--- config.mk ---
export PLATFORM = asap7
export DESIGN_NAME = instr_prefetch_queue
export DESIGN_NICKNAME = d
export VERILOG_FILES = /design/src/rtl/instr_prefetch_queue.sv
export SDC_FILE = /design/constraint.sdc
export NUM_CORES = 1
export LEC_CHECK = 0
export BUFFER_PORTS_ARGS = -buffer_cell BUFx2_ASAP7_75t_R
export CORE_MARGIN = 1
export CORE_UTILIZATION = 35
export CORNER = BC
export CTS_CLUSTER_DIAMETER = 5
export DETAILED_ROUTE_END_ITERATION = 16
export PLACE_DENSITY = 0.6
export SLEW_MARGIN = 10
export SYNTH_ARGS = -nofsm -noshare
export SYNTH_HDL_FRONTEND = slang
export SYNTH_SLANG_ARGS = --single-unit
--- constraint.sdc ---
# times in ps, capacitances in fF
create_clock -name clk -period 277 [get_ports clk]
set_input_delay 55.4 -clock clk [delete_from_list [all_inputs] [get_ports clk]]
set_output_delay 55.4 -clock clk [all_outputs]
set_load 0.5 [all_outputs]
--- src/rtl/instr_prefetch_queue.sv ---
// Sequential instruction prefetcher feeding the Fetch stage through a PC-tagged FIFO.
// Define PREFETCH_BYPASS_EN to forward a response straight to the outputs when the queue is empty.
module instr_prefetch_queue #(
  parameter int unsigned ADDR_W   = 32,
  parameter int unsigned DATA_W   = 32,
  parameter int unsigned DEPTH    = 4,
  parameter logic [ADDR_W-1:0] RESET_PC = '0
) (
  input  logic              clk,
  input  logic              reset,
  input  logic              redirect_valid,
  input  logic [ADDR_W-1:0] redirect_pc,
  output logic              mem_req_valid,
  output logic [ADDR_W-1:0] mem_req_addr,
  input  logic              mem_req_ready,
  input  logic              mem_rsp_valid,
  input  logic [DATA_W-1:0] mem_rsp_data,
  input  logic              stall_F,
  output logic              instr_valid,
  output logic [DATA_W-1:0] instr,
  output logic [ADDR_W-1:0] instr_pc
);

  localparam int unsigned PTR_W = $clog2(DEPTH);
  localparam int unsigned CNT_W = PTR_W + 1;

  typedef enum logic [1:0] {S_FETCH, S_WAIT, S_DRAIN} state_t;

  state_t             state, state_nxt;
  logic [ADDR_W-1:0]  fetch_pc;
  logic [ADDR_W-1:0]  req_pc;
  logic [CNT_W-1:0]   count;
  logic [PTR_W-1:0]   rd_ptr, wr_ptr;
  logic [DATA_W-1:0]  fifo_data [DEPTH];
  logic [ADDR_W-1:0]  fifo_pc   [DEPTH];

  logic req_accept, push, pop, bypass, fifo_nonempty;

  assign fifo_nonempty = (count != '0);
  assign req_accept    = mem_req_valid & mem_req_ready;

`ifdef PREFETCH_BYPASS_EN
  assign bypass = reset & ~fifo_nonempty & (state == S_WAIT) & mem_rsp_valid & ~redirect_valid;
`else
  assign bypass = 1'b0;
`endif

  // A bypassed word consumed this cycle must not also land in the FIFO.
  assign push = (state == S_WAIT) & mem_rsp_valid & ~redirect_valid & ~(bypass & ~stall_F);
  assign pop  = fifo_nonempty & ~stall_F & ~redirect_valid;

  always_ff @(posedge clk) begin
    if (!reset) state <= S_FETCH;
    else        state <= state_nxt;
  end

  // A response landing in the redirect cycle retires the outstanding request, so no drain is needed.
  always_comb begin
    state_nxt = state;
    unique case (state)
      S_FETCH: if (req_accept)         state_nxt = redirect_valid ? S_DRAIN : S_WAIT;
      S_WAIT:  if (mem_rsp_valid)      state_nxt = S_FETCH;
               else if (redirect_valid) state_nxt = S_DRAIN;
      S_DRAIN: if (mem_rsp_valid)      state_nxt = S_FETCH;
      default:                         state_nxt = S_FETCH;
    endcase
  end

  always_comb begin
    mem_req_valid = reset & (state == S_FETCH) & (count < CNT_W'(DEPTH));
    mem_req_addr  = fetch_pc;
    instr_valid   = (reset & fifo_nonempty) | bypass;
    instr         = '0;
    instr_pc      = '0;
    if (bypass) begin
      instr    = mem_rsp_data;
      instr_pc = req_pc;
    end else if (fifo_nonempty) begin
      instr    = fifo_data[rd_ptr];
      instr_pc = fifo_pc[rd_ptr];
    end
  end

  always_ff @(posedge clk) begin
    if (!reset) begin
      fetch_pc <= RESET_PC;
      req_pc   <= '0;
      count    <= '0;
      rd_ptr   <= '0;
      wr_ptr   <= '0;
    end else if (redirect_valid) begin
      fetch_pc <= redirect_pc;
      count    <= '0;
      rd_ptr   <= '0;
      wr_ptr   <= '0;
    end else begin
      if (req_accept) begin
        fetch_pc <= fetch_pc + ADDR_W'(4);
        req_pc   <= fetch_pc;
      end
      if (push) wr_ptr <= wr_ptr + PTR_W'(1);
      if (pop)  rd_ptr <= rd_ptr + PTR_W'(1);
      count <= count + CNT_W'(push) - CNT_W'(pop);
    end
  end

  always_ff @(posedge clk) begin
    if (reset && push) begin
      fifo_data[wr_ptr] <= mem_rsp_data;
      fifo_pc[wr_ptr]   <= req_pc;
    end
  end

endmodule

### Yosys cells after proc, flatten, opt, wreduce, memory -nomap -nowiden

Memory sizes are Yosys's and may differ from the RTL's. A register that Yosys moved wholly into a read port is not among the register bits.
Cells that the tools add are included.

| cells by class | value |
|---|---|
| $add $sub $neg | 5 |
| $lt $le $gt $ge | 1 |
| equality and inequality tests | 5 |
| muxes and demuxes | 16 |
| bitwise gates (word level) | 11 |
| reductions and logical operators | 7 |

Operator list:

| cell | number |
|---|---|
| 32-bit two-way mux | 4 |
| 32-bit by 3-bit adder with 32-bit output, second input constant | 1 |
| 2-bit two-way mux | 9 |
| 1-bit AND | 8 |
| 2-bit one-hot mux with 3 select lines | 1 |
| 2-bit by 1-bit adder with 2-bit output, second input constant | 2 |
| 2-bit inequality test, second input constant | 2 |
| 3-bit by 1-bit adder with 3-bit output | 1 |
| 3-bit < comparator, second input constant | 1 |
| 3-bit inequality test, second input constant | 1 |
| 1-bit NOT | 3 |
| 3-bit AND reduction | 1 |
| 3-bit nonzero test | 1 |
| 3-bit by 1-bit subtractor with 3-bit output | 1 |
| 2-bit by 1-bit equality test with 1-bit output, second input constant | 1 |
| 2-bit equality test, second input constant | 1 |
| 2-bit zero test | 1 |
| 1-bit two-way mux | 2 |
| 2-bit AND reduction | 1 |
| 2-bit nonzero test | 1 |
| 2-bit OR reduction | 1 |
| 1-bit logical AND | 1 |

| storage, ports and cells | value |
|---|---|
| flip-flop bits (word level) | 73 |
| bits in writable memories | 256 |
| input port bits | 70 |
| output and inout bits | 98 |
| logic and storage cells | 53 |
| memories | 2 |

Memory list:

| name | depth | width | read ports | clocked after Yosys merged registers in | write ports | line | text |
|---|---|---|---|---|---|---|---|
| fifo_data | 4 | 32 | 1 | 1 | 1 | 34 | `logic [DATA_W-1:0] fifo_data [DEPTH];` |
| fifo_pc | 4 | 32 | 1 | 1 | 1 | 35 | `logic [ADDR_W-1:0] fifo_pc [DEPTH];` |

### Longest topological paths before layout

Gate-level depths: netlist (run 1).

| depth | value |
|---|---|
| depth after elaboration | 6 |
| gate-level depth with buffers | 9 |
| depth with buffers taken out | 9 |

### Least setup slack after synthesis (run 1)

Ideal clock, no wire load.

| timing | value |
|---|---|
| path kind | in2reg |
| from | input mem_rsp_valid |
| to | register count[2] |
| library setup time | 15.0 ps |
| arrival time | 210.5 ps |
| required time | 262.0 ps |
| path slack | 51.5 ps |
| cell stages on the path | 9 |
| buffers on the path | 0 |
| cells stage by stage | INVx1 > OR3x1 > XNOR2x2 > OR3x1 > INVx1 > FAx1 > XNOR2x2 > XNOR2x2 > AND2x2 |

| between the ends | value |
|---|---|
| word-level cells in the longest chain between the ends | 4 |

RTL lines:

| item | line | text |
|---|---|---|
| start, declared | 16 | `input logic mem_rsp_valid,` |
| 1-bit AND (2 in series) | 49 | `assign push = (state == S_WAIT) & mem_rsp_valid & ~redirect_valid & ~(bypass & ~stall_F);` |
| 3-bit by 1-bit adder with 3-bit output | 103 | `count <= count + CNT_W'(push) - CNT_W'(pop);` |
| 3-bit by 1-bit subtractor with 3-bit output | 103 |  |
| end signal, assigned | 103 |  |
| end, declared | 32 | `logic [CNT_W-1:0] count;` |

No other way between the ends.
A chain may end at the register's enable or synchronous reset.

==> results of run 1 <==
registers in the layout, summed over array words and instances, names as in the netlist, named ones only:
name and flops:
count 3, req_pc 32, state 2, wr_ptr 2, fifo_data 128, mem_req_addr 32, fifo_pc 128, rd_ptr 2
power groups by stage:
stage / registers (mW) / clock network [mW] / logic (mW)
floorplan: 2.12 / 0 / 0.350
global placement: 2.14 / 0 / 0.425
detailed placement: 2.14 / 0 / 0.428
CTS: 2.09 / 2.93 / 0.444
global route: 2.10 / 3.00 / 0.466
finish: 2.09 / 2.90 / 0.443
cell type report:
type                    instances  area (um2)  area share
flip-flops and latches        331       96.58      0.3582
well taps                     233       6.794     0.02520
inverters                     170       7.509     0.02785
clock buffers                  71       18.56     0.06883
repair buffers                291       27.50      0.1020
multi-input cells            1107       109.5      0.4062
clock inverters                21       3.164     0.01173
cells in the final DEF (no fill, tap or decap), drive strengths merged:
cell type  netlist  routed
OAI21            5       5
OR3             25      25
AOI21           65      65
OA21           138     138
XOR2             1       1
AO221            6       6
AND2           146     146
CKINVDC          0       5
OR5              7       7
AO21           140     140
AO22             8       8
BUF            133     362
AND3            28      28
NOR3             3       3
FA               1       1
NAND2          232     232
NAND3            1       1
NOR2            74      74
AO32             7       7
XNOR2           18      18
OA211          165     165
OR4             23      23
DFFHQN         331     331
OR2              6       6
AND4             6       6
INV            170     186
AND5             2       2
worst max-delay path by stage:
stage                        from               to  slack [ps]
floorplan           mem_rsp_valid         count[2]          51
global placement            reset  mem_req_addr[9]          35
detailed placement          reset  mem_req_addr[9]          34
CTS                     flip-flop     instr_pc[18]         -24
global route            flip-flop        instr[11]         -33
finish                  flip-flop        instr[31]         -21
per-layer routing:
metal	wire [um]	GRT usage	vias to the layer above
M5	122	0.01649	0
M3	2331	0.1555	796
M4	468	0.02376	126
M6	0	0	0
M1	-	-	6245
M7	0	0	-
M2	2215	0.2014	8690
worst max-delay path: cells and delay by family, from the launching register on:
kind / cells / cell delay [ps]
DFF: 1 / 52
buffers and inverters: 4 / 64
AOI/OAI and AO/OA: 2 / 43
and+or+nand+nor: 1 / 6
cells by family after synthesis:
family | count (synthesis) | share of synthesized area
buffers and inverters | 303 | 0.07809
AOI/OAI and AO/OA | 534 | 0.2532
xor gates and xnor gates | 19 | 0.01385
DFF | 331 | 0.4326
and+or+nand+nor | 553 | 0.2213
adders and majority gates | 1 | 0.0009149
repair_timing:
item | 4_1_cts | 5_1_grt
setup buffers | 6 | 7
hold buffers | 41 | 0
endpoints found under the setup margin | 65 | 65
pin swaps | 1 | 3
resized for setup | 65 | 18
gates cloned | 7 | 8
endpoints found under the hold margin | 73 | 0
==> results.json, run 1 <==
{
  "period_minus_slack_ps": 298.3,
  "start_util": 0.3524,
  "syn-cell-area_um2": 223.1,
  "final_util": 0.4258,
  "power.net_switching_mw": 1.259,
  "drtPass1Iterations": 4,
  "yosysWarningCount": 1,
  "synth_top_area_frac": 0.4326,
  "drv_cap": 0,
  "hp-start": "redirect_pc[28]",
  "grt_pass1_vias": 14380,
  "hold_class": "input port to flip-flop",
  "hold_slack_ps": 5.137,
  "cts_max_path_buffers": 3,
  "cp-end-kind": "output pin",
  "ir_drop_mv": 8.019,
  "syn_to_final_growth_pct": 20.85,
  "synth-main-ff-cell": "DFFHQNx1",
  "rrSetupSlack_ps": 44,
  "grt_first_pass_wirelength_mm": 7.727,
  "cts_root_buf": "BUFx8",
  "dp_slack_ps": 34.48,
  "clock-sinks": 331,
  "status": "finished, violations left",
  "yosysUniqueCellTypes": 33,
  "ys_ff_latch": 331,
  "clock_latency_ps": 73,
  "fin_crit_sh": 1.077,
  "p_sw_frac": 0.2314,
  "seqPwrFrac": 0.385,
  "nets": 2022,
  "fin_skew_ps": 7.377,
  "r2r_cells": 7,
  "hold_end": "mem_req_addr[28]",
  "placedCellCount": 2064,
  "rows": 93,
  "p_per_area_nw_per_um2": 20170,
  "placed_cell_area_um2": 239.1,
  "grt_max_degree": 70,
  "synthTopCellsByArea": "DFFHQNx1 (43%), NAND2x1 (9.1%), OA211x2 (8.6%), OA21x2 (6.3%), AND2x2 (5.7%)",
  "drive_above_1_share": 0.4370,
  "hold_viol_final": 0,
  "antenna_left": 0,
  "syn_area_per_cell_um2": 0.1282,
  "netlist_instances": 1741,
  "stdcell_count": 2224,
  "cts_tree": "done",
  "yosysSeqAreaShare": 0.4326,
  "drt-wirelength-per-cell_um": 2.310,
  "cpMaxStageDelayCell": "DFFHQNx3",
  "rsz0062_at_grt": "yes",
  "hold_depth": 3,
  "portBuffers": 167,
  "gr-total-overflow": 0,
  "track_usage": 0.08115,
  "hpwl_mm": 3.308,
  "synth_common_cells": "DFFHQNx1 (331), NAND2x1 (232), INVx1 (169)",
  "power_mw": 5.439,
  "synthMostInstantiatedCell": "DFFHQNx1",
  "design_area_um2": 269.6,
  "rr_startpoint": "state[0]",
  "required_ps": 222,
  "crit_path_max_fanout": 16,
  "violations": "setup timing",
  "synth_fp_nets": 1812,
  "p_int_mw": 4.180,
  "num-fill-cells": 3077,
  "vias_per_cell": 7.130,
  "crit_path_start_kind": "flip-flop",
  "yosysTopAreaCell": "DFFHQNx1",
  "tns_ps": -1180,
  "p_comb_frac": 0.081,
  "route.detailed.drc": 0,
  "cp_cell_sequence": "BUFx6f, BUFx4f, BUFx12f, NAND2x1, OA211x2, OA21x2, BUFx2",
  "first_iter_violations": 359,
  "antenna_cells": 0,
  "arrival_ps": 243,
  "worstSetupPathType": "flip-flop to output pin",
  "die_w_um": 27.25,
  "r2r_end": "fifo_data[1][14]",
  "die-height_um": 27.25,
  "drv_slew": 0,
  "fmax_ghz": 3.352,
  "max_stage_delay_ps": 52,
  "dieArea_um2": 742.5,
  "num_vias": 15860,
  "h-tree-depth": 2,
  "wl_mm": 5.138,
  "synthArstFlopShare": 0,
  "relSlewSlack": 0.6351,
  "setup_slack_ps": -21.32,
  "cts_buffers": 50,
  "worstMarginPinSlew_ps": 116.8,
  "core_area_um2": 633.2,
  "p_clk_frac": 0.534,
  "setup_viol": 64,
  "clk_pin_slew_ps": 10,
  "ioPinCount": 168,
  "gp_routability_congestion": 0.5543,
  "p_leak_nw": 208.2
}
Power figures use the tool's default switching activity.
==> run 2: changes to the inputs <==
--- a/config.mk
+++ b/config.mk
@@ -6,6 +6,7 @@
 export NUM_CORES = 1
 export LEC_CHECK = 0
 export BUFFER_PORTS_ARGS = -buffer_cell BUFx2_ASAP7_75t_R
+export CORE_ASPECT_RATIO = 1.1
 export CORE_MARGIN = 1
 export CORE_UTILIZATION = 35
 export CORNER = BC
==> run 2 against run 1 <==
The run still ends with setup timing unresolved. Final cell count down 1.9%. Hold slack worse by 2.1 ps. Non-clock buffer count down 11. Worst setup slack worse by 38 ps. Sequential share of layout area down 0.25 points. Via count up 0.11%. Global-route usage up 0.15 points. Flip-flop and latch count unchanged. Clock-buffer cell count up 5.
==> results.json, run 2 (synthesis gave the netlist of run 1 again) <==
{
  "status": "finished, violations left",
  "violations": "setup timing",
  "hpwl_mm": 3.207,
  "crit_path_max_fanout": 64,
  "r2r_end": "fifo_data[0][0]",
  "worstMarginPinSlew_ps": 181.6,
  "dp_slack_ps": 27.95,
  "antenna_left": 0,
  "p_per_area_nw_per_um2": 21490,
  "hold_viol_final": 0,
  "clock-sinks": 331,
  "cp_cell_sequence": "BUFx10, OA211x2, OA21x2, BUFx3",
  "grt_max_degree": 88,
  "num_vias": 15880,
  "p_leak_nw": 211.4,
  "fin_skew_ps": 11.10,
  "path_buf_inv": 2,
  "drtPass1Iterations": 4,
  "arrival_ps": 281,
  "ioPinCount": 168,
  "r2r_cells": 6,
  "vias_per_cell": 7.275,
  "layout_commonest_cell": "DFFHQNx1",
  "track_usage": 0.08262,
  "rows": 97,
  "grt_first_pass_wirelength_mm": 7.864,
  "gr-total-overflow": 0,
  "setup_viol": 64,
  "rrSetupSlack_ps": 11,
  "wl_mm": 5.177,
  "first_iter_violations": 420,
  "start_util": 0.3545,
  "clock_latency_ps": 79,
  "rsz0062_at_grt": "yes",
  "crit_path_start_kind": "flip-flop",
  "cts_tree": "done",
  "grt_pass1_vias": 14570,
  "route.detailed.drc": 0,
  "period_minus_slack_ps": 336.4,
  "final_util": 0.4315,
  "h-tree-depth": 2,
  "drt-wirelength-per-cell_um": 2.373,
  "worst-path-stages": 4,
  "die-height_um": 28.48,
  "dieArea_um2": 742.6,
  "drv_cap": 0,
  "core_area_um2": 629.3,
  "required_ps": 222,
  "gp_routability_congestion": 0.5434,
  "die_w_um": 26.07,
  "relSlewSlack": 0.4324,
  "clk_pin_slew_ps": 9,
  "cpMaxStageDelayCell": "OA211x2",
  "reg_top3": "fifo_data: 128 flops, fifo_pc: 128 flops",
  "power_mw": 5.835,
  "rr_startpoint": "state[0]",
  "max_stage_delay_ps": 62,
  "cp-end-kind": "output pin",
  "path_delay_family": "compound AO/OA/AOI/OAI gates",
  "fin_crit_sh": 1.215,
  "syn_to_final_growth_pct": 21.72,
  "drive_above_1_share": 0.4386,
  "setup_slack_ps": -59.42,
  "cts_buffers": 53,
  "portBuffers": 167,
  "crit_end": "instr_pc[10]",
  "layout_common_cells": "DFFHQNx1 (327), NAND2x1 (225), BUFx2 (191), INVx1 (168), OA211x2 (165)",
  "fmax_ghz": 2.972,
  "worstSetupPathType": "flip-flop to output pin",
  "ir_drop_mv": 7.081,
  "nets": 2014,
  "cts_root_buf": "BUFx8",
  "drv_slew": 0,
  "antenna_cells": 0,
  "hold_class": "input port to flip-flop",
  "cts_max_path_buffers": 3
}
## run 2: final cells by class
cell class | instances | area [um2]
Sequential cell | 331 | 96.59
Inverter | 170 | 7.480
Fill cell | 3007 | 357.8
Timing Repair Buffer | 280 | 26.84
Multi-Input combinational cell | 1107 | 109.8
Tap cell | 194 | 5.657
Clock inverter | 24 | 4.039
Clock buffer | 76 | 21.20
## run 2: report_power, final
part           switching, mW  leakage, nW  internal (mW)
logic                  0.164          138          0.281
registers              0.108         50.3           1.98
clock network           1.06         23.3           2.24
total                   1.33          211           4.50
## run 2: through the flow
stage                     setup TNS, ps  cell area (um2)  std cells  hold WS [ps]
after floorplan                       0            223.1       1741         36.53
after global placement                0            236.8       2012         37.21
after detailed placement              0            236.8       2012         37.56
after CTS                         -1600            270.4       2174       0.09985
after global routing              -3077            271.6       2182        -1.038
final                             -2207            271.6       2182         3.056
## run 2: tightest hold or removal path, delay by kind of cell
family	cells	cell delay (ps)
AO/OA/AOI/OAI	1	7
buffers and inverters	2	22
AND/OR/NAND/NOR	1	7
## run 2: what timing repair did
action	in CTS	in global routing
endpoints found under the setup margin	65	65
hold endpoints to repair	76	0
setup buffers	8	6
hold buffers	44	0
pin swaps	14	2
cloned	10	3
resized for setup	67	15
## run 2: how the worst min path moves through the flow
stage / depth (start not counted) / to / slack [ps] / startpoint
final: 4 / mem_req_addr[6] / 3 / redirect_pc[6]
after global placement: 1 / fifo_pc[0][24] / 37 / fifo_pc[0][24]
after global routing: 4 / mem_req_addr[6] / -1 / redirect_pc[6]
after floorplan: 1 / fifo_pc[0][0] / 37 / fifo_pc[0][0]
after CTS: 3 / mem_req_addr[29] / 0.1 / redirect_pc[29]
after detailed placement: 1 / fifo_pc[0][23] / 38 / fifo_pc[0][23]
## run 2: per-layer routing
layer / routed length (um) / share of wire / GRT usage / up-vias
M1: - / - / - / 6235
M2: 2165 / 0.42 / 0.2013 / 8683
M3: 2380 / 0.46 / 0.1614 / 813
M4: 485 / 0.094 / 0.02536 / 142
M5: 138 / 0.027 / 0.01519 / 2
M6: 6 / 0.0012 / 0 / 0
M7: 0 / 0 / 0 / -
==> run 3: changes to the inputs <==
--- a/config.mk
+++ b/config.mk
@@ -8,11 +8,11 @@
 export BUFFER_PORTS_ARGS = -buffer_cell BUFx2_ASAP7_75t_R
 export CORE_ASPECT_RATIO = 1.1
 export CORE_MARGIN = 1
-export CORE_UTILIZATION = 35
+export CORE_UTILIZATION = 40
 export CORNER = BC
 export CTS_CLUSTER_DIAMETER = 5
 export DETAILED_ROUTE_END_ITERATION = 16
-export PLACE_DENSITY = 0.6
+export PLACE_DENSITY = 0.66
 export SLEW_MARGIN = 10
 export SYNTH_ARGS = -nofsm -noshare
 export SYNTH_HDL_FRONTEND = slang
==> run 3 against run 2 <==
Clock-buffer cell count down 16. The run still ends with setup timing unresolved. Sequential share of layout area up 0.49 points. Largest power group unchanged. First-iteration DRC count down 10%. Critical path depth unchanged. Register-to-register slack better by 33 ps. Core utilization up 5.4 points. Total power down 8.6%. Highest routed layer is now M5.
==> results.json, run 3 (synthesis gave the netlist of run 1 again) <==
{
  "final_util": 0.4852,
  "rsz0062_at_grt": "yes",
  "vias_per_cell": 7.330,
  "dp_slack_ps": 27.94,
  "p_per_area_nw_per_um2": 19910,
  "antenna_cells": 0,
  "cts_root_buf": "BUFx8",
  "layout_common_cells": "DFFHQNx1 (329), NAND2x1 (219), BUFx2 (174), INVx1 (169), OA211x2 (165)",
  "cp_cell_sequence": "BUFx10, OA211x2, OA21x2, BUFx2",
  "status": "finished, violations left",
  "cpMaxStageDelayCell": "DFFHQNx3",
  "grt_max_degree": 61,
  "drive_above_1_share": 0.4321,
  "start_util": 0.4042,
  "rows": 91,
  "setup_slack_ps": -37.63,
  "hold_viol_final": 0,
  "p_clk_frac": 0.525,
  "grt_first_pass_wirelength_mm": 7.627,
  "h-tree-depth": 2,
  "crit_path_max_fanout": 60,
  "cts_buffers": 44,
  "drt-wirelength-per-cell_um": 2.309,
  "wl_m3_mm": 2.350,
  "violations": "setup timing",
  "num_vias": 15700,
  "first_iter_violations": 378,
  "wl_m4_um": 475,
  "clock_latency_ps": 73,
  "required_ps": 222,
  "crit_path_start_kind": "flip-flop",
  "route.detailed.drc": 0,
  "dieArea_um2": 656.3,
  "die-height_um": 26.77,
  "placedCellCount": 2005,
  "gr-total-overflow": 0,
  "fmax_ghz": 3.178,
  "grt_pass1_vias": 14620,
  "relSlewSlack": 0.6441,
  "max_stage_delay_ps": 51,
  "p_int_mw": 4.086,
  "syn_to_final_growth_pct": 20.02,
  "nets": 1997,
  "antenna_left": 0,
  "die_w_um": 24.52,
  "layout_commonest_cell": "DFFHQNx1",
  "stdcell_count": 2142,
  "cts_tree": "done",
  "portBuffers": 167,
  "ir_drop_mv": 6.929,
  "m2Wirelength_mm": 2.008,
  "hold_class": "input port to flip-flop",
  "wl_mm": 4.946,
  "design_area_um2": 267.8,
  "power.net_switching_mw": 1.247,
  "hold_slack_ps": 3.872,
  "worstMarginPinSlew_ps": 113.9,
  "drv_cap": 0,
  "setup_viol": 63,
  "fin_crit_sh": 1.136,
  "drtPass1Iterations": 4,
  "placed_cell_area_um2": 236.6,
  "p_comb_frac": 0.083,
  "track_usage": 0.08967,
  "drv_slew": 0,
  "power_mw": 5.333,
  "cp-end-kind": "output pin",
  "gp_routability_congestion": 0.5496,
  "arrival_ps": 259,
  "worstSetupPathType": "flip-flop to output pin",
  "p_sw_frac": 0.2338,
  "clock-sinks": 331,
  "period_minus_slack_ps": 314.6,
  "seqPwrFrac": 0.392,
  "fin_skew_ps": 7.937,
  "cts_max_path_buffers": 3,
  "clk_pin_slew_ps": 12,
  "p_leak_nw": 208.6,
  "ioPinCount": 168,
  "reg_top3": "fifo_data: 128 flops, fifo_pc: 128 flops",
  "path_buf_inv": 2,
  "tns_ps": -1425,
  "path_delay_family": "compound AO/OA/AOI/OAI gates",
  "core_area_um2": 551.9,
  "hpwl_mm": 3.114
}
run 3: cell count changes in the layout (fill, tap and decap cells not counted), sizes merged:
cell	delta
BUF	-24
CKINVDC	+3
INV	-7
run 3: layout make-up:
type	count	area, um2
sequential	331	96.56
multi-input combinational	1107	110.1
tap	182	5.307
clock buffer	60	17.32
clock inverter	20	4.330
fill	2649	284.2
inverter	170	7.465
timing repair buffer	272	26.68
run 3: path summary, 6_finish.rpt:
check	startpoint	to	slack [ps]	depth (start not counted)
worst min register to register	fifo_pc[0][26]	fifo_pc[0][26]	38	1
worst max register to register	state[0]	fifo_pc[3][15]	44	6
worst min-delay path	mem_rsp_data[11]	fifo_data[1][11]	4	2
worst max-delay path	flip-flop	instr_pc[3]	-38	4
run 3: power by group through the flow:
stage          clock (mW)  sequential (mW)  combinational (mW)
4_1_cts              2.82             2.09               0.439
5_1_grt              2.89             2.09               0.465
3_5_place_dp            0             2.14               0.426
6_report             2.80             2.09               0.442
3_3_place_gp            0             2.13               0.421
2_1_floorplan           0             2.12               0.350
run 3: metal layers:
layer,part of all wire,GRT usage,vias up
M5,0.023,0.01592,0
M6,0,0,0
M3,0.48,0.1814,812
M4,0.096,0.03006,121
M7,0,0,-
M1,-,-,6188
M2,0.41,0.2085,8579
run 3: repair_timing:
action	in CTS	in global routing
pin swaps	29	27
endpoints found under the setup margin	65	65
setup buffers	5	4
endpoints found under the hold margin	52	5
gates cloned	13	5
gates resized for setup	38	51
hold buffers	29	4
